[src/rtl/fetch_unit_pkg.sv]
// Shared types for the fetch stage: next-PC select, HALT tracking states and the IF/ID latch layout.
package fetch_unit_pkg;

  typedef enum logic [1:0] {
    PC4    = 2'd0,
    BRANCH = 2'd1,
    JUMP   = 2'd2,
    JR     = 2'd3
  } PCSrc_t;

  typedef enum logic [1:0] {
    FETCH     = 2'd0,
    HALT_PEND = 2'd1,
    HALTED    = 2'd2
  } fetch_state_t;

  typedef struct packed {
    logic [31:0] instr;
    logic [31:0] npc;
    logic        valid;
  } ifid_t;

  localparam logic [5:0] HALT_OPCODE = 6'h3F;

  localparam ifid_t IFID_BUBBLE = '{instr: 32'h0, npc: 32'h0, valid: 1'b0};

  function automatic logic is_halt(input logic [31:0] instr, input logic [5:0] op);
    return instr[31:26] == op;
  endfunction

endpackage

[src/rtl/fetch_unit_if.sv]
// Instruction-memory port between the fetch stage (master) and the memory/cache (slave).
interface fetch_unit_if;

  logic        ihit;
  logic [31:0] imemload;
  logic [31:0] imemaddr;
  logic        imemREN;

  modport master (
    input  ihit,
    input  imemload,
    output imemaddr,
    output imemREN
  );

  modport slave (
    output ihit,
    output imemload,
    input  imemaddr,
    input  imemREN
  );

endinterface

[src/rtl/fetch_unit_npc_sel.sv]
// Combinational next-PC mux; PC+4 is also exported because the IF/ID latch records it.
module npc_sel
  import fetch_unit_pkg::*;
(
  input  logic [31:0] pc,
  input  PCSrc_t      pc_src,
  input  logic [31:0] br_target,
  input  logic [31:0] j_target,
  input  logic [31:0] jr_target,
  output logic [31:0] pc_plus4,
  output logic [31:0] next_pc
);

  assign pc_plus4 = pc + 32'd4;

  always_comb begin
    next_pc = pc_plus4;
    case (pc_src)
      PC4:     next_pc = pc_plus4;
      BRANCH:  next_pc = br_target;
      JUMP:    next_pc = j_target;
      JR:      next_pc = jr_target;
      default: next_pc = pc_plus4;
    endcase
  end

endmodule

[src/rtl/fetch_unit.sv]
// Instruction fetch stage with the IF/ID pipeline latch, PC redirects and HALT tracking.
module fetch_unit
  import fetch_unit_pkg::*;
#(
  parameter logic [31:0] PC_INIT = 32'h0000_0000,
  parameter logic [5:0]  HALT_OP = HALT_OPCODE
) (
  input  logic                CLK,
  input  logic                nRST,
  fetch_unit_if.master        imem,
  input  logic                pc_en,
  input  logic                id_en,
  input  logic                flushed,
  input  PCSrc_t              pc_src,
  input  logic [31:0]         br_target,
  input  logic [31:0]         j_target,
  input  logic [31:0]         jr_target,
  output logic [31:0]         ifid_instr,
  output logic [31:0]         ifid_npc,
  output logic                ifid_valid,
  output logic                halt_out,
  output logic [31:0]         fetch_cnt
);

  fetch_state_t state_q, state_d;
  logic [31:0]  pc_q, pc_d;
  ifid_t        ifid_q, ifid_d;
  logic [31:0]  cnt_q, cnt_d;
  logic [31:0]  pc_plus4;
  logic [31:0]  next_pc;
  logic         fetching;
  logic         load_word;

  npc_sel u_npc_sel (
    .pc        (pc_q),
    .pc_src    (pc_src),
    .br_target (br_target),
    .j_target  (j_target),
    .jr_target (jr_target),
    .pc_plus4  (pc_plus4),
    .next_pc   (next_pc)
  );

  assign fetching  = (state_q == FETCH);
  assign load_word = !flushed && id_en && imem.ihit && fetching;

  always_ff @(posedge CLK or negedge nRST) begin
    if (!nRST) begin
      state_q <= FETCH;
    end else begin
      state_q <= state_d;
    end
  end

  // A HALT only stops the core once it reaches ID unsquashed; a flush while pending resumes fetching.
  always_comb begin
    state_d = state_q;
    case (state_q)
      FETCH: begin
        if (load_word && is_halt(imem.imemload, HALT_OP)) state_d = HALT_PEND;
      end
      HALT_PEND: begin
        if (flushed)    state_d = FETCH;
        else if (id_en) state_d = HALTED;
      end
      HALTED:  state_d = HALTED;
      default: state_d = FETCH;
    endcase
  end

  always_comb begin
    pc_d   = pc_q;
    ifid_d = ifid_q;
    cnt_d  = cnt_q;
    if (state_q != HALTED) begin
      // Redirects win over sequential fetch even without ihit; the pending read is simply dropped.
      if (pc_en) begin
        if (pc_src != PC4)            pc_d = next_pc;
        else if (imem.ihit && fetching) pc_d = pc_plus4;
      end
      if (flushed) begin
        ifid_d = IFID_BUBBLE;
      end else if (load_word) begin
        ifid_d = '{instr: imem.imemload, npc: pc_plus4, valid: 1'b1};
        cnt_d  = cnt_q + 32'd1;
      end else if (id_en) begin
        ifid_d = IFID_BUBBLE;
      end
    end
  end

  always_ff @(posedge CLK or negedge nRST) begin
    if (!nRST) begin
      pc_q   <= PC_INIT;
      ifid_q <= IFID_BUBBLE;
      cnt_q  <= 32'h0;
    end else begin
      pc_q   <= pc_d;
      ifid_q <= ifid_d;
      cnt_q  <= cnt_d;
    end
  end

  assign imem.imemaddr = pc_q;
  assign imem.imemREN  = fetching;
  assign ifid_instr    = ifid_q.instr;
  assign ifid_npc      = ifid_q.npc;
  assign ifid_valid    = ifid_q.valid;
  assign halt_out      = (state_q == HALTED);
  assign fetch_cnt     = cnt_q;

endmodule

[src/flat_wrapper.sv]
// flat-port wrapper written by rule: the top's interface ports become plain ports
module fetch_unit_flat import fetch_unit_pkg::*;
#(
  parameter logic [31:0] PC_INIT = 32'h0000_0000,
  parameter logic [5:0]  HALT_OP = HALT_OPCODE
)
  (CLK, nRST, pc_en, id_en, flushed, pc_src, br_target, j_target, jr_target, ifid_instr, ifid_npc, ifid_valid, halt_out, fetch_cnt, imem_ihit, imem_imemload, imem_imemaddr, imem_imemREN);
  fetch_unit_if imem_i ();
  input  logic CLK;
  input  logic nRST;
  input  logic pc_en;
  input  logic id_en;
  input  logic flushed;
  input  PCSrc_t pc_src;
  input  logic [31:0] br_target;
  input  logic [31:0] j_target;
  input  logic [31:0] jr_target;
  output logic [31:0] ifid_instr;
  output logic [31:0] ifid_npc;
  output logic ifid_valid;
  output logic halt_out;
  output logic [31:0] fetch_cnt;
  input wire logic [$bits(imem_i.ihit)-1:0] imem_ihit;
  input wire logic [$bits(imem_i.imemload)-1:0] imem_imemload;
  output wire logic [$bits(imem_i.imemaddr)-1:0] imem_imemaddr;
  output wire logic [$bits(imem_i.imemREN)-1:0] imem_imemREN;
  assign imem_i.ihit = imem_ihit;
  assign imem_i.imemload = imem_imemload;
  assign imem_imemaddr = imem_i.imemaddr;
  assign imem_imemREN = imem_i.imemREN;
  fetch_unit #(.PC_INIT(PC_INIT), .HALT_OP(HALT_OP)) u_core (.CLK(CLK), .nRST(nRST), .imem(imem_i), .pc_en(pc_en), .id_en(id_en), .flushed(flushed), .pc_src(pc_src), .br_target(br_target), .j_target(j_target), .jr_target(jr_target), .ifid_instr(ifid_instr), .ifid_npc(ifid_npc), .ifid_valid(ifid_valid), .halt_out(halt_out), .fetch_cnt(fetch_cnt));
endmodule
[config.mk]
export PLATFORM = asap7
export DESIGN_NAME = fetch_unit_flat
export DESIGN_NICKNAME = d
export VERILOG_FILES = /design/src/rtl/fetch_unit_pkg.sv /design/src/rtl/fetch_unit_if.sv /design/src/rtl/fetch_unit_npc_sel.sv /design/src/rtl/fetch_unit.sv /design/src/flat_wrapper.sv
export SDC_FILE = /design/constraint.sdc
export NUM_CORES = 1
export LEC_CHECK = 0
export ABC_AREA = 1
export BUFFER_PORTS_ARGS = -buffer_cell BUFx4_ASAP7_75t_R
export CORE_MARGIN = 1
export CORE_UTILIZATION = 58
export CORNER = TC
export DETAILED_ROUTE_END_ITERATION = 7
export PLACE_DENSITY_LB_ADDON = 0.3
export SLEW_MARGIN = 40
export SYNTH_ARGS = -nofsm -noshare
export SYNTH_HDL_FRONTEND = slang
export SYNTH_SLANG_ARGS = --single-unit
[constraint.sdc]
# times in ps, capacitances in fF
create_clock -name CLK -period 633 [get_ports CLK]
set_clock_uncertainty 10 [all_clocks]
set_input_delay 31.65 -clock CLK [delete_from_list [all_inputs] [get_ports CLK]]
set_output_delay 31.65 -clock CLK [all_outputs]
set_load 5 [all_outputs]
-- Word level (Yosys, flattened, before mapping)
Index checks and enable logic that the tools add are counted.
- bits in registers: 131
- bits in read-only memories: 0
- logic and storage cells: 43
- input port bits: 136
- memories kept: 0
- bits in writable memories: 0
- output and inout bits: 131
- latch bits: 0
- $add $sub $neg: 2
- $lt $le $gt $ge: 0
- bitwise operators: 1
- div/mod/pow operators: 0
- equal/unequal tests: 9
- multipliers: 0
- reduce and logical (&&, ||, !) cells: 15
- shift-type cells: 0
- mux-type cells: 10
- operators by type and width (operator ; number):
    two-way mux 65 bit ; 3
    one-hot mux 32 bit (4 select lines) ; 1
    two-way mux 32 bit ; 2
    adder 32 x 1 -> 32 bit (second input constant) ; 1
    adder 32 x 3 -> 32 bit (second input constant) ; 1
    == test 2 bit (second input constant) ; 3
    == test 6 bit (second input constant) ; 1
    two-way mux 2 bit ; 3
    one-hot mux 2 bit (3 select lines) ; 1
    AND reduction 3 bit ; 2
    logical AND 1 bit ; 5
    == test 2 x 1 -> 1 bit (second input constant) ; 2
    zero test 2 bit ; 2
    inequality test 2 bit (second input constant) ; 2
    AND reduction 2 bit ; 2
    nonzero test 2 bit ; 2
    inequality test 3 bit (second input constant) ; 1
    nonzero test 3 bit ; 1
    zero test 1 bit ; 1
    inverter 1 bit ; 1

-- Depth between registers and ports, before layout
Gate-level depths: netlist of run 1.
- word-level depth: 7
- gate-level depth with buffers: 9
- gate-level depth less buffers: 9

-- Modules after synthesis
A second synthesis of run 1 with hierarchy kept.
- cells, all modules: 958
- area total of the unflattened synthesis: 126.292 µm²
- modules (own cells, without submodules) (module ; instances ; seq. area each (µm²) ; cells an instance ; area each (µm²)):
    fetch_unit ; 1 ; 49.659 ; 669 ; 97.147
    npc_sel ; 1 ; 0.000 ; 289 ; 29.145

-- Worst setup path before layout of run 1
OpenSTA, ideal clock, no wires.
- path kind: reg2reg
- from: reg u_core.state_q[0]
- to: reg u_core.pc_q[7], in the netlist u_core.imem.imemaddr[7]
- cell stages (with the launch flop): 10
- data arrival time: 254.4 ps
- path slack: 340.8 ps
- path buffers: 2
- required time: 595.2 ps
- period minus slack after synthesis: 292.2 ps
- cells stage by stage: DFFASRHQNx1 INVx3 NOR2x2 OR3x1 OA21x2 BUFx12f INVx11 BUFx6f OAI21x1 OAI21x1
- word-level cells in the longest chain between the ends: 4
- elaborated cells on any way between the ends: 5
- RTL lines (what ; line ; RTL):
    start, declared ; fetch_unit.sv:25 ; fetch_state_t state_q, state_d;
    start signal, assigned ; fetch_unit.sv:51 ; state_q <= state_d;
    zero test 2 bit ; fetch_unit.sv:44 ; assign fetching = (state_q == FETCH);
    logical AND 1 bit ; fetch_unit.sv:79 ; else if (imem.ihit && fetching) pc_d = pc_plus4;
    nonzero test 2 bit (no line) ; -- ;
    AND reduction 3 bit (no line) * ; -- ;
    end signal, assigned ; fetch_unit.sv:98 ; pc_q <= pc_d;
    end, declared ; fetch_unit.sv:26 ; logic [31:0] pc_q, pc_d;
Mark *: on every way between the ends. The rest lies on a longest branch, timed or not.
A chain may end at the register's enable or synchronous reset.

-- Final worst setup path of run 1
- from: reg u_core.state_q[1]
- to: reg u_core.cnt_q[17], in the netlist u_core.fetch_cnt[17]
- word-level cells in the longest chain between the ends: 3
- elaborated cells on any way between the ends: 4
- RTL lines (what ; line ; RTL):
    zero test 2 bit ; fetch_unit.sv:44 ;
    logical AND 1 bit ; fetch_unit.sv:45 ; assign load_word = !flushed && id_en && imem.ihit && fetching;
    AND reduction 3 bit (no line) * ; -- ;
    end signal, assigned ; fetch_unit.sv:100 ; cnt_q <= cnt_d;
    end, declared ; fetch_unit.sv:28 ; logic [31:0] cnt_q, cnt_d;
Marked as above.

==> results.md, run 1 <==
- Nets: 1,535
- Endpoints failing hold: 2
- Final setup vio count: 0
- Core Footprint: 199.4 um2
- XOR/XNOR Fraction of Synth Area: 0.04493
- Failing checks: hold timing
- Critical path data required time: 689 ps
- Leak: 135.3 nW
- Post-CTS Hold Fix Bufs: 161
- Drt first-iter violations: 205
- Critical Path AT: between 400 and 500 ps
- Root buffer cell: BUFx4
- Drt first pass iters: 4
- Critical path fanouts, max: 46
- DR WL M3: ~1600 um
- Hold_ws: -1.144 ps
- Skew-Pair Late Insertion Delay: 88 ps
- Final ANT Viol Nets: 0
- Hold Path Depth: 5
- Post-synthesis area per instance: 0.1408 um2
- Post-synthesis sequential area ratio: 0.4204
- Htree depth: 4
- Finished Layout Cells: 1,516
- Outcome: finished with violations
- Complex-gate fraction of the synthesized area: 0.2161
- Wire length per cell: approximately 2 um
- Die width: between 15 and 20 um
- Clock Path Buffers: 2
- Area of placed instances: 151.8 um2
- CTS tree: built
- Synth Flop Type: DFFASRHQNx1
- Synth top area cells: DFFASRHQNx1 42%, AO22x1 7.6%, NAND2x1 7.5%
- Max cap viols: 0
- Antenna Cells: 0
- CTS Buf Count: 17
- Peak supply drop: 1.829 mV
- Hold Path Sink: u_core.imem.imemaddr[31]
- Ys Warns: 1
- Via/cell ratio: 6.569
- Type of the worst setup path: register to register
- FF-to-FF End: u_core.fetch_cnt[17]
- Synth cell types: 40
- CP endpoint kind: register
- Chip Height: 16.27 um
- Unrepaired setup endpoints after global routing: no
- Post-synthesis cell type with the largest combined area: DFFASRHQNx1
- Share of layout cells above drive strength 1: 0.4001
- Drt drc: 0
- Clk sink count: around 130
- Rows: 52
- Worst rel slew slack: 0.4194
- Period utilization: 0.6541
- Simple-gate share of the synthesized area: 0.2277
- Gr usage total: 0.1427
- PwrDens: between 4000 and 5000 nW/um2
- Min cycle time layout: 414.1 ps
- Ports: 267
- Vias: 9,958
- Congestion Overflow GR: 0
- FF+latch count, synth: 131
- Largest family of logic cells by synthesized area: simple AND/OR/NAND/NOR gates
- Placed Instances: 1,311
- Fraction of the mapped netlist area in adder cells: 0
- Area grow syn2layout: 43.56%
- Maximum clock rate: 2415 MHz
- Synth top area share: 0.4204
- GPL Wtd Cong: ~0.59
- Number of global-route vias before repair: approximately 9,500
- DPL Wire Length: between 2000 and 2500 um
- Global-route wire length before repair: ~4900 um
- Mapped Cells: 839
- WL M2: 1001 um
- Largest net degree at the start of global routing: 54
- HP Start: j_target[31]
- HP Class: input pin to register
- Finished Core Util: 0.8504
- Worst-path clk slew: 16 ps
- Worst Reg2Reg Path Length in Cells: 7
- Most frequent cell after synthesis: INVx1
- Post-CTS Setup Bufs: 0
- IO buf count: 266
- Post-cts resize count: 0
- Worst Setup Start Kind: register
- Asr flop ratio synth: 1.000
- Synth Cell Area: 118.1 um2
- R2r setup slk: between 200 and 250 ps
- Final Instance Area: 169.6 um2
- Pins Over Slew Limit: 0
- Die Area: 264.7 um2
- Worst-Margin Slew: roughly 190 ps
- Post-Route WL: 3114 um
- Setup TNS Final: 0 ps
- Initial Util: 0.5924
- Reg-to-Reg Start: u_core.state_q[1]
- Top post-synthesis cells by count: 148 x INVx1, 131 x DFFASRHQNx1, 101 x NAND2x1
- M4 wire length: 437 um
worst max path at each step:
| stage | from | endpoint | cells after the start |
|---|---|---|---|
| after detailed placement | u_core.state_q[1] | u_core.fetch_cnt[17] | 7 |
| after global placement | pc_src[0] | u_core.imem.imemaddr[19] | 6 |
| after floorplan | u_core.state_q[0] | u_core.imem.imemaddr[7] | 9 |
| after CTS | u_core.state_q[1] | u_core.fetch_cnt[17] | 7 |
| final | u_core.state_q[1] | u_core.fetch_cnt[17] | 7 |
| after global routing | u_core.state_q[1] | u_core.fetch_cnt[17] | 7 |
critical path: stages, from the launching register on:
cell and delay [ps]:
DFFASRHQNx1 82, NAND3x1 38, NOR2x1 63, BUFx3 73, NAND3x2 48, NOR2x1 29
NAND2x1 17, XOR2x2 23
per-stage QoR:
step / hold WS, ps / total power (W) / worst slack (ps)
5_1_grt: 1.105 / 0.0007413 / 207.1
4_1_cts: 0.006169 / 0.0007171 / 225.8
3_3_place_gp: 48.23 / 0.0004545 / 220.8
6_report: -1.144 / 0.0007218 / 218.9
2_1_floorplan: 0.4873 / 0.0003808 / 340.8
3_5_place_dp: 31.51 / 0.0004593 / 231.5
logic make-up after synthesis:
group	count (synthesis)
simple gates	273
compound gates	210
buf+inv	191
flops	131
xor+xnor	33
other cells	1
layout make-up:
type,instances,area (um2)
Sequential cell,131,49.66
Tap cell,104,3.033
Clock buffer,19,3.718
Tie cell,131,5.730
Timing Repair Buffer,446,41.16
Clock inverter,13,1.443
Fill cell,825,29.83
Inverter,156,7.086
Multi-Input combinational cell,516,57.74
sequential cells by signal (all words and copies together) (netlist names):
signal and count:
u_core.ifid_instr 32, u_core.state_q 2, u_core.imem.imemaddr 32, u_core.ifid_npc 32, u_core.fetch_cnt 32, u_core.ifid_valid 1
per-layer routing:
| layer | track usage | part of all wire |
|---|---|---|
| M4 | 0.05655 | 0.14 |
| M5 | 0.03955 | 0.039 |
| M3 | 0.2944 | 0.50 |
| M7 | 0 | 0 |
| M2 | 0.3075 | 0.32 |
| M6 | 0 | 0 |
placed cells by master (no fill, tap or decap), types with 7 or more instances in the layout:
cell type    synthesis  routed
OAI22x1             14      14
NAND3x1             19      19
DFFASRHQNx1        131     131
BUFx2               20     173
AO22x1              68      68
NOR2x1              73      73
BUFx4                0     267
BUFx10               0      16
NOR2x2               7       7
NAND2x1            101     101
TIEHIx1              1     131
AOI21x1             27      27
AND2x2              22      22
AND3x1              17      17
OAI21x1             45      45
AO21x1              33      33
NOR3x1               8       8
XOR2x2              32      32
INVx1              148     148
OR3x1                9       9
report_power, final:
group | total [W] | switching [W] | internal, W
Combinational | 0.000252 | 0.000139 | 0.000113
Sequential | 0.000226 | 0.0000248 | 0.000201
Clock | 0.000243 | 0.000111 | 0.000132
(Power assumes the default switching activity.)
==> run 2, diff against run 1 <==
Settings changed: CORE_UTILIZATION 58 to 54.
Clock period 633 ps to 381 ps, I/O delays scaled along.
==> run 2 against run 1 <==
  * Global-route usage down 0.68 points
  * Critical endpoint is now u_core.imem.imemaddr[13]
  * Flip-flop and latch count unchanged
  * The flow now finishes without violations
  * Cell count up 3.1%
  * Sequential power up 65%
  * Clock power up 68%
==> results.md, run 2 (synthesized netlist as in run 1, its figures left out) <==
- CTS tree: built
- Pwr Total: 0.001209 W
- Area of placed instances: around 150 um2
- Crit path top cell by count: BUFx2
- Period utilization: 0.9148
- Largest net degree at the start of global routing: 70
- Congestion Overflow GR: 0
- Gr usage total: 0.1359
- Area grow syn2layout: 45.86%
- Unrepaired setup endpoints after global routing: no
- Skew-Pair Late Insertion Delay: 86 ps
- HP Class: input pin to register
- Vias: 10,128
- Worst-Margin Slew: 159.9 ps
- Clk sink count: 131
- Type of the worst setup path: register to register
- Peak supply drop: 2.950 mV
- Die width: between 15 and 20 um
- Number of global-route vias before repair: between 9,000 and 10,000
- Rows: 54
- Nets: approximately 1,600
- Wire length per cell: just under 2 um
- Most frequent cells in the layout: 267 x BUFx4, 210 x BUFx2, 148 x INVx1
- Final Instance Area: 172.3 um2
- R2r setup slk: 32 ps
- PwrDens: 7016 nW/um2
- Setup ws final: 32.47 ps
- Share of layout cells above drive strength 1: 0.4179
- Htree depth: 4
- Drt drc: 0
- Slowest cell on crit path: DFFASRHQNx1
- CP max stage delay: ~74 ps
- IO buf count: 266
- Global-route wire length before repair: around 4900 um
- Drt first pass iters: 4
- GPL Wtd Cong: 0.5832
- Ports: 267
- Worst path cell trace: INVx3 -> NOR2x2 -> OR3x1 -> OA21x2 -> BUFx6f -> AOI211x1 -> BUFx2 -> AOI21x1 -> BUFx2
- CP endpoint kind: register
- Endpoints failing hold: 0
- Drt first-iter violations: about 170
- Setup TNS Final: 0 ps
- Die Area: 281.9 um2
- Via/cell ratio: 6.480
- Clock Path Buffers: 2
- Core Footprint: 214.9 um2
- Antenna Cells: 0
- Multi-input combinational cell area: 57.74 um2
- Critical path fanouts, max: 25
- Worst Setup EP: u_core.imem.imemaddr[13]
- Critical path data required time: 436 ps
- Worst slack, placed: roughly 48 ps
- Hold_ws: roughly 1.2 ps
- Worst-path clk slew: between 15 and 20 ps
- Post-CTS Hold Fix Bufs: 210
- CTS Buf Count: 17
- Max cap viols: 0
- Reg-to-Reg Start: u_core.state_q[0]
- Register area: 49.66 um2
- Final setup vio count: 0
- Root buffer cell: BUFx4
- Worst Reg2Reg Path Length in Cells: 9
- Chip Height: 16.79 um
- Worst rel slew slack: 0.5003
- Commonest non-fill, non-tap cell in the layout: BUFx4
- Post-Route WL: 3110 um
- FF-to-FF End: u_core.imem.imemaddr[13]
- Fill cells: 951
- Critical Path AT: 404 ps
- Maximum clock rate: 2869 MHz
- Final ANT Viol Nets: 0
- DPL Wire Length: 2181 um
- Initial Util: 0.5495
- Min cycle time layout: 348.5 ps
- Worst Setup Start Kind: register
- Pins Over Slew Limit: 0
- Leak: 138.0 nW
- Crit. Startpoint: u_core.state_q[0]
- Outcome: finished clean
- Post-CTS Setup Bufs: 0
-- run 2: cell types whose count changed in the layout (fill, tap and decap cells not counted), moves of 2 or more --
| cell | delta |
|---|---|
| BUFx2 | +37 |
| BUFx3 | +5 |
| INVx4 | +2 |
| BUFx16f | -2 |
| BUFx6f | +4 |
| BUFx10 | +2 |
-- run 2: stage by stage --
step,util,instances
detailed placement,0.7062,1320
floorplan,-,969
CTS,0.8012,1562
global route,0.8015,1563
global placement,0.7062,1320
finish,0.8015,1563
-- run 2: how the worst min path moves through the flow --
stage | depth (start not counted) | to | startpoint | slack, ps
finish | 6 | u_core.imem.imemaddr[2] | jr_target[2] | 1
global route | 6 | u_core.imem.imemaddr[2] | jr_target[2] | 0.5
CTS | 6 | u_core.imem.imemaddr[2] | jr_target[2] | 0.5
detailed placement | 2 | u_core.ifid_instr[13] | imem_imemload[13] | 40
global placement | 2 | u_core.ifid_instr[13] | imem_imemload[13] | 40
floorplan | 0 | u_core.fetch_cnt[0] | nRST | -12
-- run 2: cell type report --
cell class,instances,area share
tap,108,0.01828
tie,131,0.03326
clock buffer,19,0.02192
sequential,131,0.2883
timing repair buffer,489,0.2549
inverter,156,0.04113
multi-input combinational,516,0.3351
clock inverter,13,0.007109
-- run 2: worst max-delay path, delay by kind of cell, from the launching register on --
kind	cells	cell delay, ps
buf+inv	4	107
flops	1	74
simple gates	2	46
compound gates	3	82
-- run 2: report_power, final --
group	switching, W	internal (W)
sequential	0.0000394	0.000335
combinational	0.000233	0.000193
clock	0.000185	0.000223
total	0.000457	0.000751
-- run 2: per-layer routing --
layer  GRT usage  wire (um)  vias up
M1             -          -     3795
M7             0          0        -
M6             0          0        0
M4       0.04895        395      137
M2        0.3010       1064     5395
M5       0.03688        109        0
M3        0.2792       1540      801
==> run 3, diff against run 2 <==
Settings changed: SKIP_CTS_REPAIR_TIMING set to 1.
Clock period 381 ps to 377 ps, I/O delays scaled along.
==> run 3 against run 2 <==
  * The flow now finishes with violations (hold timing)
  * Wire length grew 3.8%
  * Flip-flop and latch count stayed put
  * Largest cell class unchanged
  * Cell count increased by 1.5%
  * Die area unchanged
  * Register-to-register slack got worse by 8 ps
==> results.md, run 3 (synthesized netlist as in run 1, its figures left out) <==
- Worst rel slew slack: 0.5167
- Final setup vio count: 0
- Post-Route WL: between 3000 and 4000 um
- CTS Buf Count: 17
- Worst-Margin Slew: approximately 150 ps
- Unrepaired setup endpoints after global routing: no
- Maximum clock rate: between 2000 and 3000 MHz
- Setup ws final: 24.48 ps
- IO buf count: 266
- Fill cells: 935
- Setup TNS Final: 0 ps
- CTS tree: built
- Largest net degree at the start of global routing: 69
- Critical Path AT: 408 ps
- Drt drc: 0
- Placed Instances: ~1,300
- Most frequent cells in the layout: 267 x BUFx4, 233 x BUFx2, 148 x INVx1
- Via/cell ratio: 6.500
- Rows: 54
- Number of global-route vias before repair: 8,474
- Die Area: 281.9 um2
- Congestion Overflow GR: 0
- Area grow syn2layout: 48.06%
- Drt first-iter violations: 126
- Pins Over Slew Limit: 0
- Endpoints failing hold: 1
- Nets: about 1,600
- Hold_ws: -0.3462 ps
- Initial Util: 0.5495
- Core Footprint: 214.9 um2
- Min cycle time layout: roughly 350 ps
- Chip Height: 16.79 um
- Final ANT Viol Nets: 0
- Drt first pass iters: 4
- Outcome: finished with violations
- Worst-path clk slew: 19 ps
- GPL Wtd Cong: 0.5796
- Wire length per cell: between 2 and 2.5 um
- Skew-Pair Late Insertion Delay: 86 ps
- Type of the worst setup path: register to register
- HP Class: input pin to register
- Antenna Cells: 0
- Gr usage total: 0.1180
- Root buffer cell: BUFx4
- Critical path fanouts, max: 25
- Register area: 49.66 um2
- Pwr Total: 0.001223 W
- Multi-input combinational cell area: 57.74 um2
- CP endpoint kind: register
- Worst slack, placed: 42.03 ps
- Finished Core Util: 0.8136
- Finished Layout Cells: 1,587
- Failing checks: hold timing
- Die width: 16.79 um
- Clk sink count: 131
- Global-route wire length before repair: 4303 um
- Critical path data required time: 432 ps
- Clock Path Buffers: 2
- Period utilization: 0.9351
- Htree depth: 4
- Worst Setup Start Kind: register
- DPL Wire Length: about 2200 um
- Share of layout cells above drive strength 1: 0.4273
- Commonest non-fill, non-tap cell in the layout: BUFx4
- Peak supply drop: 2.923 mV
- Max cap viols: 0
- Ports: 267
- Leak: around 140 nW
- PwrDens: 6992 nW/um2
- Vias: 10,316
-- run 3: changes by cell type in the layout (fill, tap and decap cells not counted), moves of 2 or more --
cell	previous run	this run
CKINVDCx5p33	0	3
INVx3	4	1
INVx4	5	7
BUFx10	18	16
BUFx2	210	233
-- run 3: final cells by class --
cell class	count	area share
multi-input cells	516	0.3302
flip-flops and latches	131	0.2840
repair buffers	513	0.2630
inverters	156	0.04052
tie cells	131	0.03277
clock buffers	17	0.01926
well taps	108	0.01801
clock inverters	15	0.01226
-- run 3: layer usage --
layer	track usage	wire [um]
M7	0	0
M6	0	0
M5	0.02939	112
M4	0.05702	408
M3	0.2218	1632
M2	0.2757	1074
-- run 3: where the power goes --
group / total (W) / internal, W / switching [W]
Combinational: 0.000437 / 0.000200 / 0.000237
Clock: 0.000407 / 0.000209 / 0.000199
Sequential: 0.000379 / 0.000338 / 0.0000404
-- run 3: path summary, 6_finish.rpt --
check | from | to | slack [ps] | cells after the start
hold / removal | jr_target[2] | u_core.imem.imemaddr[2] | -0.3 | 6
setup reg to reg | u_core.state_q[0] | u_core.imem.imemaddr[13] | 24 | 9
setup / recovery | u_core.state_q[0] | u_core.imem.imemaddr[13] | 24 | 9
min in group asynchronous | nRST | u_core.imem.imemaddr[23] | 13 | 6
max in group asynchronous | nRST | u_core.imem.imemaddr[30] | 220 | 8
hold reg to reg | u_core.ifid_npc[31] | u_core.ifid_npc[31] | 48 | 1
-- run 3: metrics by stage --
step / area, um2 / hold slack (ps)
4_1_cts: 157.3 / -51.60
6_report: 174.9 / -0.3462
3_5_place_dp: 151.8 / 40.26
3_3_place_gp: 151.8 / 39.96
5_1_grt: 174.9 / -0.4236
2_1_floorplan: 123.8 / -12.31
-- run 3: critical path: stages (launching register included) --
cell and delay, ps:
DFFASRHQNx1 76, INVx3 18, NOR2x2 18, OR3x1 30
OA21x2 50, BUFx6f 43, AOI211x1 21, BUFx2 29
AOI21x1 11, BUFx2 19
